--- src/rtl/gpio_mulpop_cop.sv ---
// gpio_mulpop_cop: bus-mapped shift-add multiplier plus popcount coprocessor with GPIO status and input latch
module gpio_mulpop_cop #(
  parameter int OP_W = 24,
  parameter int RES_W = 32,
  parameter int CNT_W = 16,
  parameter logic [15:0] ADDR_A1 = 16'h037F,
  parameter logic [15:0] ADDR_A2 = 16'h0388,
  parameter logic [15:0] ADDR_W = 16'h0390,
  parameter logic [15:0] ADDR_L = 16'h0398,
  parameter logic [15:0] ADDR_CS = 16'h03A0
) (
  input  logic        clk,
  input  logic        reset,
  input  logic [15:0] saddress,
  input  logic        srd,
  input  logic        swr,
  input  logic [31:0] sdata_in,
  output logic [31:0] sdata_out,
  input  logic [31:0] gpio_in,
  input  logic        gpio_latch,
  output logic [31:0] gpio_out,
  output logic [31:0] gpio_in_s_insp
);
  typedef enum logic [1:0] {IDLE, MUL, POP} state_t;
  state_t state;
  logic [OP_W-1:0] a1, a2, mq;
  logic [2*OP_W-1:0] acc, md, nxt;
  logic [RES_W-1:0] w, pr;
  logic [CNT_W-1:0] cnt;
  logic [5:0] l, pc, idx;
  logic done, valid, ovf, busy, wr_cs, start, abort, unused;
  assign busy = state != IDLE;
  assign wr_cs = swr && saddress == ADDR_CS;
  assign abort = wr_cs && sdata_in[1];
  assign start = wr_cs && sdata_in[0] && !sdata_in[1];
  assign nxt = acc + (mq[0] ? md : '0);
  assign gpio_out = {busy, done, 30'(cnt)};
  assign unused = ^sdata_in;
  always_ff @(posedge clk or posedge reset) begin
    if (reset) begin
      state <= IDLE;
      a1 <= '0;
      a2 <= '0;
      mq <= '0;
      md <= '0;
      acc <= '0;
      w <= '0;
      pr <= '0;
      l <= '0;
      pc <= '0;
      idx <= '0;
      cnt <= '0;
      done <= 1'b0;
      valid <= 1'b0;
      ovf <= 1'b0;
      sdata_out <= '0;
      gpio_in_s_insp <= '0;
    end else begin
      if (gpio_latch) gpio_in_s_insp <= gpio_in;
      if (srd) sdata_out <= saddress == ADDR_W ? 32'(w) :
                           saddress == ADDR_L ? 32'(l) :
                           saddress == ADDR_CS ? {29'b0, busy, valid, done} : 32'b0;
      if (swr && !busy && saddress == ADDR_A1) a1 <= sdata_in[OP_W-1:0];
      if (swr && !busy && saddress == ADDR_A2) a2 <= sdata_in[OP_W-1:0];
      if (abort && busy) begin
        state <= IDLE;
        done <= 1'b0;
        valid <= 1'b0;
        w <= '0;
        l <= '0;
      end else begin
        case (state)
          IDLE: if (start) begin
            state <= MUL;
            md <= (2*OP_W)'(a1);
            mq <= a2;
            acc <= '0;
            idx <= '0;
            pc <= '0;
            w <= '0;
            l <= '0;
            done <= 1'b0;
            valid <= 1'b0;
            cnt <= cnt + 1'b1;
          end
          MUL: begin
            acc <= nxt;
            md <= md << 1;
            mq <= mq >> 1;
            idx <= idx == 6'(OP_W - 1) ? '0 : idx + 1'b1;
            if (idx == 6'(OP_W - 1)) begin
              state <= POP;
              pr <= RES_W'(64'(nxt));
              ovf <= (64'(nxt) >> RES_W) != 64'd0;
            end
          end
          POP: begin
            pc <= pc + 6'(pr[0]);
            pr <= pr >> 1;
            idx <= idx + 1'b1;
            if (idx == 6'(RES_W - 1)) begin
              state <= IDLE;
              w <= RES_W'(64'(acc));
              l <= pc + 6'(pr[0]);
              valid <= !ovf;
              done <= 1'b1;
            end
          end
          default: state <= IDLE;
        endcase
      end
    end
  end
endmodule

--- config.mk ---
export PLATFORM = asap7
export DESIGN_NAME = gpio_mulpop_cop
export DESIGN_NICKNAME = d
export VERILOG_FILES = /design/src/rtl/gpio_mulpop_cop.sv
export SDC_FILE = /design/constraint.sdc
export NUM_CORES = 1
export LEC_CHECK = 0
export BUFFER_PORTS_ARGS = -buffer_cell BUFx2_ASAP7_75t_R
export CAP_MARGIN = 20
export CORE_MARGIN = 3
export CORE_UTILIZATION = 30
export CORNER = BC
export DETAILED_ROUTE_END_ITERATION = 8
export PLACE_DENSITY = 0.52
export SYNTH_ARGS = -nofsm -noshare
export SYNTH_HDL_FRONTEND = slang
export SYNTH_SLANG_ARGS = --single-unit
export TNS_END_PERCENT = 1
--- constraint.sdc ---
# times in ps, capacitances in fF
create_clock -name clk -period 860 [get_ports clk]
set_clock_uncertainty 5 [all_clocks]
set_input_delay 43 -clock clk [delete_from_list [all_inputs] [get_ports clk]]
set_output_delay 43 -clock clk [all_outputs]
set_load 1 [all_outputs]
; Yosys cells after proc, flatten, opt, wreduce, memory -nomap -nowiden
; Cells that the tools add are included.
[op_classes]
n_eq_ne = 14
n_mux = 35
reduce_logical = 27
bitwise = 1
n_addsub = 4
[op_table]
columns = operator, n
row1 = one-hot mux 48 bit (2 select lines), 2
row2 = two-way mux 32 bit, 5
row3 = two-way mux 48 bit, 3
row4 = one-hot mux 32 bit (2 select lines), 2
row5 = "equality test 16 x 10 -> 1 bit, second input constant", 5
row6 = nonzero test 64 bit, 1
row7 = adder 48 bit, 1
row8 = one-hot mux 24 bit (2 select lines), 1
row9 = two-way mux 6 bit, 5
row10 = two-way mux 24 bit, 1
row11 = one-hot mux 6 bit (2 select lines), 2
row12 = AND reduction 3 bit, 8
row13 = one-hot mux 6 bit (3 select lines), 1
row14 = "adder 16 x 1 -> 16 bit, second input constant", 1
row15 = "equality test 6 x 5 -> 1 bit, second input constant", 2
row16 = "inequality test 3 bit, second input constant", 3
row17 = logical AND 1 bit, 8
row18 = two-way mux 2 bit, 4
row19 = nonzero test 2 bit, 4
row20 = adder 6 x 1 -> 6 bit, 1
row21 = "adder 6 x 1 -> 6 bit, second input constant", 1
row22 = one-hot mux 2 bit (3 select lines), 1
row23 = nonzero test 3 bit, 2
row24 = two-way mux 1 bit, 5
row25 = 8 further kinds, 12
[word_totals]
input_bits = 85
out_inout_bits = 96
register_bits = 335

; Depth between registers and ports, before layout
; Gate-level depths: netlist of run 1.
[depth]
ltp_word = 7
depth_mapped = 18

; Worst setup path after synthesis of run 1
; OpenSTA, ideal clock, no wires.
[synth_path]
path_kind = register -> register
from = register mq[0]
to = register ovf
setup_slack_ps = 392.1
t_arrival_ps = 457.4
setup_time_ps = 5.5
synth_period_minus_slack_ps = 467.9
required_ps = 849.5
n_path_buf = 6
stages_incl_launch_ff = 19
path_cell_list = DFFASRHQNx1 BUFx3 BUFx4f BUFx3 BUFx2 BUFx3 BUFx3 OR3x1 FAx1 OA211x2 OR3x1 AO21x1 AND2x2 AOI221x1 OA222x2 XNOR2x2 OR3x1 OR4x1 OA31x2
[synth_via]
elab_chain_len = 3
[synth_lines]
columns = item, line
row1 = "start, declared", 26  ; logic [OP_W-1:0] a1, a2, mq;
row2 = "start signal, assigned", 89  ; mq <= mq >> 1;
row3 = two-way mux 48 bit, 36  ; assign nxt = acc + (mq[0] ? md : '0);
row4 = adder 48 bit, 36
row5 = nonzero test 64 bit, 94  ; ovf <= (64'(nxt) >> RES_W) != 64'd0;
row6 = "end signal, assigned", 55  ; ovf <= 1'b0;
row7 = "end signal, assigned", 94
row8 = "end, declared", 31  ; logic done, valid, ovf, busy, wr_cs, start, abort, unused;
; No other way between the ends.
; A chain may end at the register's enable or synchronous reset.

; Worst setup path in the final report of run 1
; Same ends and word-level chain as after synthesis.

==> results of run 1 <==
-- stage by stage --
stage	cell area [µm²]	setup slack [ps]
after global placement	342.8	332.6
after floorplan	335.7	170.9
final	364.1	325.6
after detailed placement	342.8	329.9
after CTS	364.1	321.2
after global routing	364.1	307.4
-- cell type report --
cell class                 count  area (µm²)
tap                          301       8.777
sequential                   335       127.0
tie                          349       15.27
clock inverter                 6       1.341
multi-input combinational   1514       167.8
inverter                     251       11.01
fill                        4885       692.6
clock buffer                  30       7.640
timing repair buffer         342       25.33
-- flip-flops by register name, summed over array words and instances (netlist names) --
| signal | cells |
|---|---|
| w | 32 |
| pc | 6 |
| valid | 1 |
| cnt | 16 |
| l | 6 |
| sdata_out | 32 |
| mq | 24 |
| state | 2 |
| pr | 32 |
| a2 | 24 |
| a1 | 24 |
| acc | 48 |
| idx | 6 |
| md | 48 |
| done | 1 |
| ovf | 1 |
| gpio_in_s_insp | 32 |
-- worst min-delay path by stage --
stage	start	to	slack, ps	cells past startpoint
final	sdata_in[23]	a2[23]	6	4
after global routing	sdata_in[22]	a1[22]	0.8	4
after CTS	gpio_in[6]	gpio_in_s_insp[6]	0.03	6
after detailed placement	l[4]	l[4]	33	1
after global placement	l[4]	l[4]	33	1
after floorplan	l[1]	l[1]	31	1
-- where the power goes --
group | total, mW | internal [mW] | switching [mW] | leakage, nW
clock | 0.478 | 0.254 | 0.224 | 8.13
sequential | 0.881 | 0.651 | 0.230 | 38.7
combinational | 1.66 | 0.816 | 0.846 | 153
total | 3.02 | 1.72 | 1.30 | 200
-- metal layers --
layer / global-route usage (%) / vias up / routed length [µm]
M2: 15.17 / 13200 / 3376
M1: - / 8503 / -
M6: 0 / 0 / 1
M5: 1.194 / 4 / 235
M4: 1.938 / 131 / 725
M3: 11.00 / 1185 / 3398
M7: 0 / - / 0
-- logic make-up after synthesis --
family | after synthesis
compound gates | 730
simple gates | 616
flops | 335
fa+ha+maj | 27
other cells | 2
xor+xnor | 141
buf+inv | 451
-- worst max-delay path, stage by stage (launching register included) --
cell	delay, ps
DFFASRHQNx1	121
INVx1	103
OA211x2	67
OR3x1	29
AO21x1	22
AND2x2	20
AOI221x1	28
OA222x2	30
XNOR2x2	28
OR3x1	21
OR4x1	28
OA31x2	17
-- what timing repair did --
| item | 4_1_cts | 5_1_grt |
|---|---|---|
| endpoints found under the hold margin | 98 | 0 |
| hold buffers | 169 | 0 |
| endpoints found under the setup margin | 0 | 0 |
| gates resized for setup | 0 | 0 |
-- layout by cell type, fill, tap and decap left out, types with 3 or more instances in the layout --
cell	instances
AO211x2	4
AND3x1	58
BUFx6f	3
OAI21x1	96
NAND3x1	5
OR3x1	100
TIELOx1	14
BUFx2	331
XNOR2x2	89
OA22x2	9
OR3x2	7
NOR2x1	73
OR2x2	47
BUFx8	5
OA211x2	90
AO32x1	43
BUFx3	12
AOI221x1	3
AOI21x1	58
AND2x2	86
AND4x1	22
NOR3x1	5
AO21x1	167
BUFx16f	18
AO221x1	14
AOI211x1	5
OAI22x1	59
TIEHIx1	335
BUFx12	3
DFFASRHQNx1	335
INVx1	250
XOR2x2	51
AO22x1	7
OA31x2	9
AO31x2	24
OA21x2	138
OR4x1	12
OR5x1	8
MAJx2	26
NAND2x1	187
==> metrics, run 1 <==
clock slew at reported path FFs roughly 16 ps; Compound-Gate Fraction of Synth Area about 27%; vias in the first global route just over 20000; min cycle time layout ~530 ps; root buffer cell BUFx8; Area Growth Syn to Fin 13.61%; top post-synthesis cells by area DFFASRHQNx1, NAND2x1, AO21x1; GR Overflow Total 0; Adder-Cell Fraction of Synth Area ~1.1%; Yosys top cell area share around 40%; Yosys warning count 1; Async S/R FF share, synth 100.0%; number of max-cap violations 0; max_slew headroom between 20 and 25%; Worst Max-Slew Pin Slew about 240 ps; Peak VDD IR approximately 3.2 mV; main combinational cell family by area after synthesis compound AO/OA/AOI/OAI gates; top-count cell post-synth DFFASRHQNx1; Post-Route WL 7736 µm; CP endpoint ovf; Post-CTS Setup Bufs 0; Reg2Reg Setup Slack around 330 ps; post-synthesis register bit count 335; Starting Density around 30%; post-synthesis area per instance 0.1392 µm²; pin count of the biggest net entering global routing between 90 and 100; Seq/Total Area, Yosys 39.62%; CTS tree done; CP Launch Type register; Total Power 3.022 mW; Netlist cell types 46; Num CTS Buffers 21; WL/cell 2.473 µm; Max Fclk 1.871 GHz; count of clock tree sinks ~340; diodes inserted 0; post-synth top area cell DFFASRHQNx1; area share of and/or/nand/nor cells after synthesis 17.34%; Leakage about 200 nW; Worst R2R End ovf; fin cells between 3000 and 4000; most frequent cells after synthesis DFFASRHQNx1, INVx1, BUFx2; critical path arrival just under 600 ps; R2R Path Start mq[0]; setup_tns 0 ps; DPL Wire Length 5672 µm; fraction of layout cells with a size suffix above 1 approximately 34%; first-pass GRT wire length between 10000 and 15000 µm; row count 120; die height roughly 39 µm; WS Path Type register to register; Pre-Repair DR Iteration Count 4; Via density about 7.4; # DRC 0; Slew Limit Fails 0; layout net count a little under 3000; placed insts 2923; Hold Path Class input port to register; RSZ-0062 raised after global routing false; XOR/XNOR Fraction of Synth Area under 10%; GPL Wtd Cong approximately 0.57; Worst-Skew Late Latency roughly 75 ps; Boundary Pins around 180; CP endpoint kind register; status finished clean; Max Buffers Root-to-Sink 3; core area between 1000 and 1500 µm²; Routed Antenna Nets 0; final setup fails 0; final worst-path cycle share between 60% and 70%; Power Density slightly above 8000 nW/µm²; Die X a little under 40 µm; cell area after synthesis 320.5 µm²; Synth Flop Type DFFASRHQNx1; worst hold slack approximately 6.5 ps; port bufs between 150 and 200; R2R cell count 11; DR vias between 20000 and 25000; Hold Violations, Final 0; htree depth 1; CP startpoint mq[0]; full die area 1497 µm²; GRT Util Overall between 5 and 6%; crit-path max FO 29; DRT iter0 DRCs about 560; Req. time, crit path about 900 ps; Synth Instances 2302; Final Util 34.46%
Note: power is estimated with default switching activity, not from simulation.
==> run 2: changes to the inputs <==
--- a/config.mk
+++ b/config.mk
@@ -11,7 +11,7 @@
 export CORE_UTILIZATION = 30
 export CORNER = BC
 export DETAILED_ROUTE_END_ITERATION = 8
-export PLACE_DENSITY = 0.52
+export PLACE_DENSITY = 0.53
 export SYNTH_ARGS = -nofsm -noshare
 export SYNTH_HDL_FRONTEND = slang
 export SYNTH_SLANG_ARGS = --single-unit
==> constraint.sdc (replaced) <==
# times in ps, capacitances in fF
create_clock -name clk -period 490 [get_ports clk]
set_clock_uncertainty 5 [all_clocks]
set_input_delay 24.5 -clock clk [delete_from_list [all_inputs] [get_ports clk]]
set_output_delay 24.5 -clock clk [all_outputs]
set_load 1 [all_outputs]
==> run 2 against run 1 <==
Effect of this change: clock power up 67%; sequential share of layout area down 0.77 points; sequential cell count unchanged; non-clock buffer count up 112; maximum frequency up 21%; critical path type unchanged; largest power group unchanged.
==> metrics, run 2 (same netlist as run 1, synthesis figures left out) <==
count of clock tree sinks ~340; Leakage between 200 and 250 nW; Worst Max-Slew Pin Slew approximately 210 ps; DR WL M3 3585 µm; fraction of layout cells with a size suffix above 1 between 30% and 40%; CP Launch Type register; Boundary Pins between 150 and 200; commonest non-fill, non-tap cell in the layout BUFx2; Worst-Skew Late Latency ~73 ps; Hold Startpoint sdata_in[13]; Die X between 30 and 40 µm; Starting Density between 30% and 40%; Largest regs acc x48, md x48; core area roughly 1100 µm²; # resized after CTS 0; port bufs between 150 and 200; crit-path cells BUFx24, BUFx3, AO21x1, AO32x1, AND4x1, AND2x2, AO221x1, AO221x1, XOR2x2, OR5x1, OR4x1, OA31x2; clock slew at reported path FFs 16 ps; CP dominant cell by count AO221x1; Num CTS Buffers 20; slowest library cell on the worst path DFFASRHQNx1; commonest cells after routing, fill and taps aside BUFx2, DFFASRHQNx1, TIEHIx1; Power Density 14230 nW/µm²; Area Growth Syn to Fin 16.19%; min cycle time layout between 400 and 500 ps; max_slew headroom 35.41%; GRT Util Overall 6.079%; crit-path max FO 48; delay-heaviest family, CP compound AO/OA/AOI/OAI gates; worst hold slack about 11 ps; Post-CTS Setup Bufs 0; Post-Route WL 7850 µm; status finished clean; root buffer cell BUFx8; htree depth 1; DRT iter0 DRCs 547; row count 120; pin count of the biggest net entering global routing 65; # DRC 0; CP startpoint mq[0]; Hold Path Class input port to register; Max Fclk between 2 and 2.5 GHz; die height about 39 µm; R2R Path Start mq[0]; CTS tree done; GR Overflow Total 0; Reg area between 100 and 150 µm²; WS Path Type register to register; final worst-path cycle share 90.09%; vias in the first global route between 20000 and 25000; WL/cell around 2.4 µm; Max Buffers Root-to-Sink 3; number of fill cells ~5000; Slew Limit Fails 0; setup_tns 0 ps; GPL Wtd Cong ~0.57; Pre-Repair DR Iteration Count 4; Bufs and invs on worst path 2; DR vias between 20000 and 25000; final setup fails 0; Peak VDD IR ~6.0 mV; M4 routed WL slightly below 800 µm; Hold Violations, Final 0; DPL Wire Length 5853 µm; diodes inserted 0; layout net count between 3000 and 4000; Req. time, crit path ~550 ps; Routed Antenna Nets 0; critical path arrival between 400 and 500 ps; full die area approximately 1500 µm²; number of max-cap violations 0; CP endpoint kind register; WL M2 between 3000 and 4000 µm; first-pass GRT wire length ~12000 µm; area of the multi-input gates roughly 170 µm²; RSZ-0062 raised after global routing false; Worst path max stage delay 74 ps; Via density between 7 and 8
==> run 2: changes by cell type in the layout (fill, tap and decap cells not counted) <==
cell and change:
BUFx24 +1, BUFx2 +93, CKINVDCx12 -1, BUFx3 +13
INVx4 +3, BUFx12 -3, INVx3 +1, BUFx6f +3
INVx6 +1, INVx5 +1
==> run 2: layout make-up <==
cell class / count / area share [%]
Clock buffer: 25 / 1.824
Clock inverter: 11 / 0.3954
Inverter: 251 / 2.968
Multi-Input combinational cell: 1514 / 45.06
Sequential cell: 335 / 34.10
Tap cell: 301 / 2.357
Tie cell: 349 / 4.099
Timing Repair Buffer: 454 / 9.201
==> run 2: routing by layer <==
layer | track usage, % | share of wire, % | vias to the layer above
M2 | 15.10 | 42 | 13460
M3 | 11.57 | 46 | 1126
M6 | 0 | 0 | 0
M5 | 0.9208 | 2.3 | 0
M7 | 0 | 0 | -
M1 | - | - | 8727
M4 | 2.045 | 9.9 | 114
==> run 2: tightest hold or removal path: stages <==
cell and delay [ps]:
BUFx2 10, BUFx2 12, BUFx2 12, BUFx2 12
BUFx2 13, OA21x2 16
==> run 2: timing repair <==
action / in CTS / in global routing
setup endpoints to repair: 0 / 0
hold buffers: 264 / 0
endpoints found under the hold margin: 191 / 0
==> run 2: through the flow <==
stage	std cells	cell area (µm²)	setup WS [ps]	utilization [%]	power, mW
2_1_floorplan	2649	335.7	22.06	-	4.163
3_3_place_gp	2940	344.9	81.92	32.64	4.444
3_5_place_dp	2940	344.9	83.05	32.64	4.471
4_1_cts	3240	372.4	74.86	35.24	5.312
5_1_grt	3240	372.4	39.26	35.24	5.491
6_report	3240	372.4	48.56	35.24	5.299
==> run 2: power breakdown <==
| group | internal, mW | total, mW | switching (mW) |
|---|---|---|---|
| combinational | 1.46 | 2.97 | 1.51 |
| clock | 0.403 | 0.798 | 0.394 |
| sequential | 1.14 | 1.54 | 0.392 |
==> run 2: worst paths after layout <==
| kind | slack (ps) | cells past startpoint | endpoint |
|---|---|---|---|
| worst max register to register | 49 | 12 | ovf |
| worst min-delay path | 11 | 6 | a1[13] |
| worst max-delay path | 49 | 12 | ovf |
| max in group asynchronous | 346 | 6 | cnt[10] |
| min in group asynchronous | 11 | 5 | gpio_in_s_insp[29] |
| worst min register to register | 33 | 1 | mq[23] |
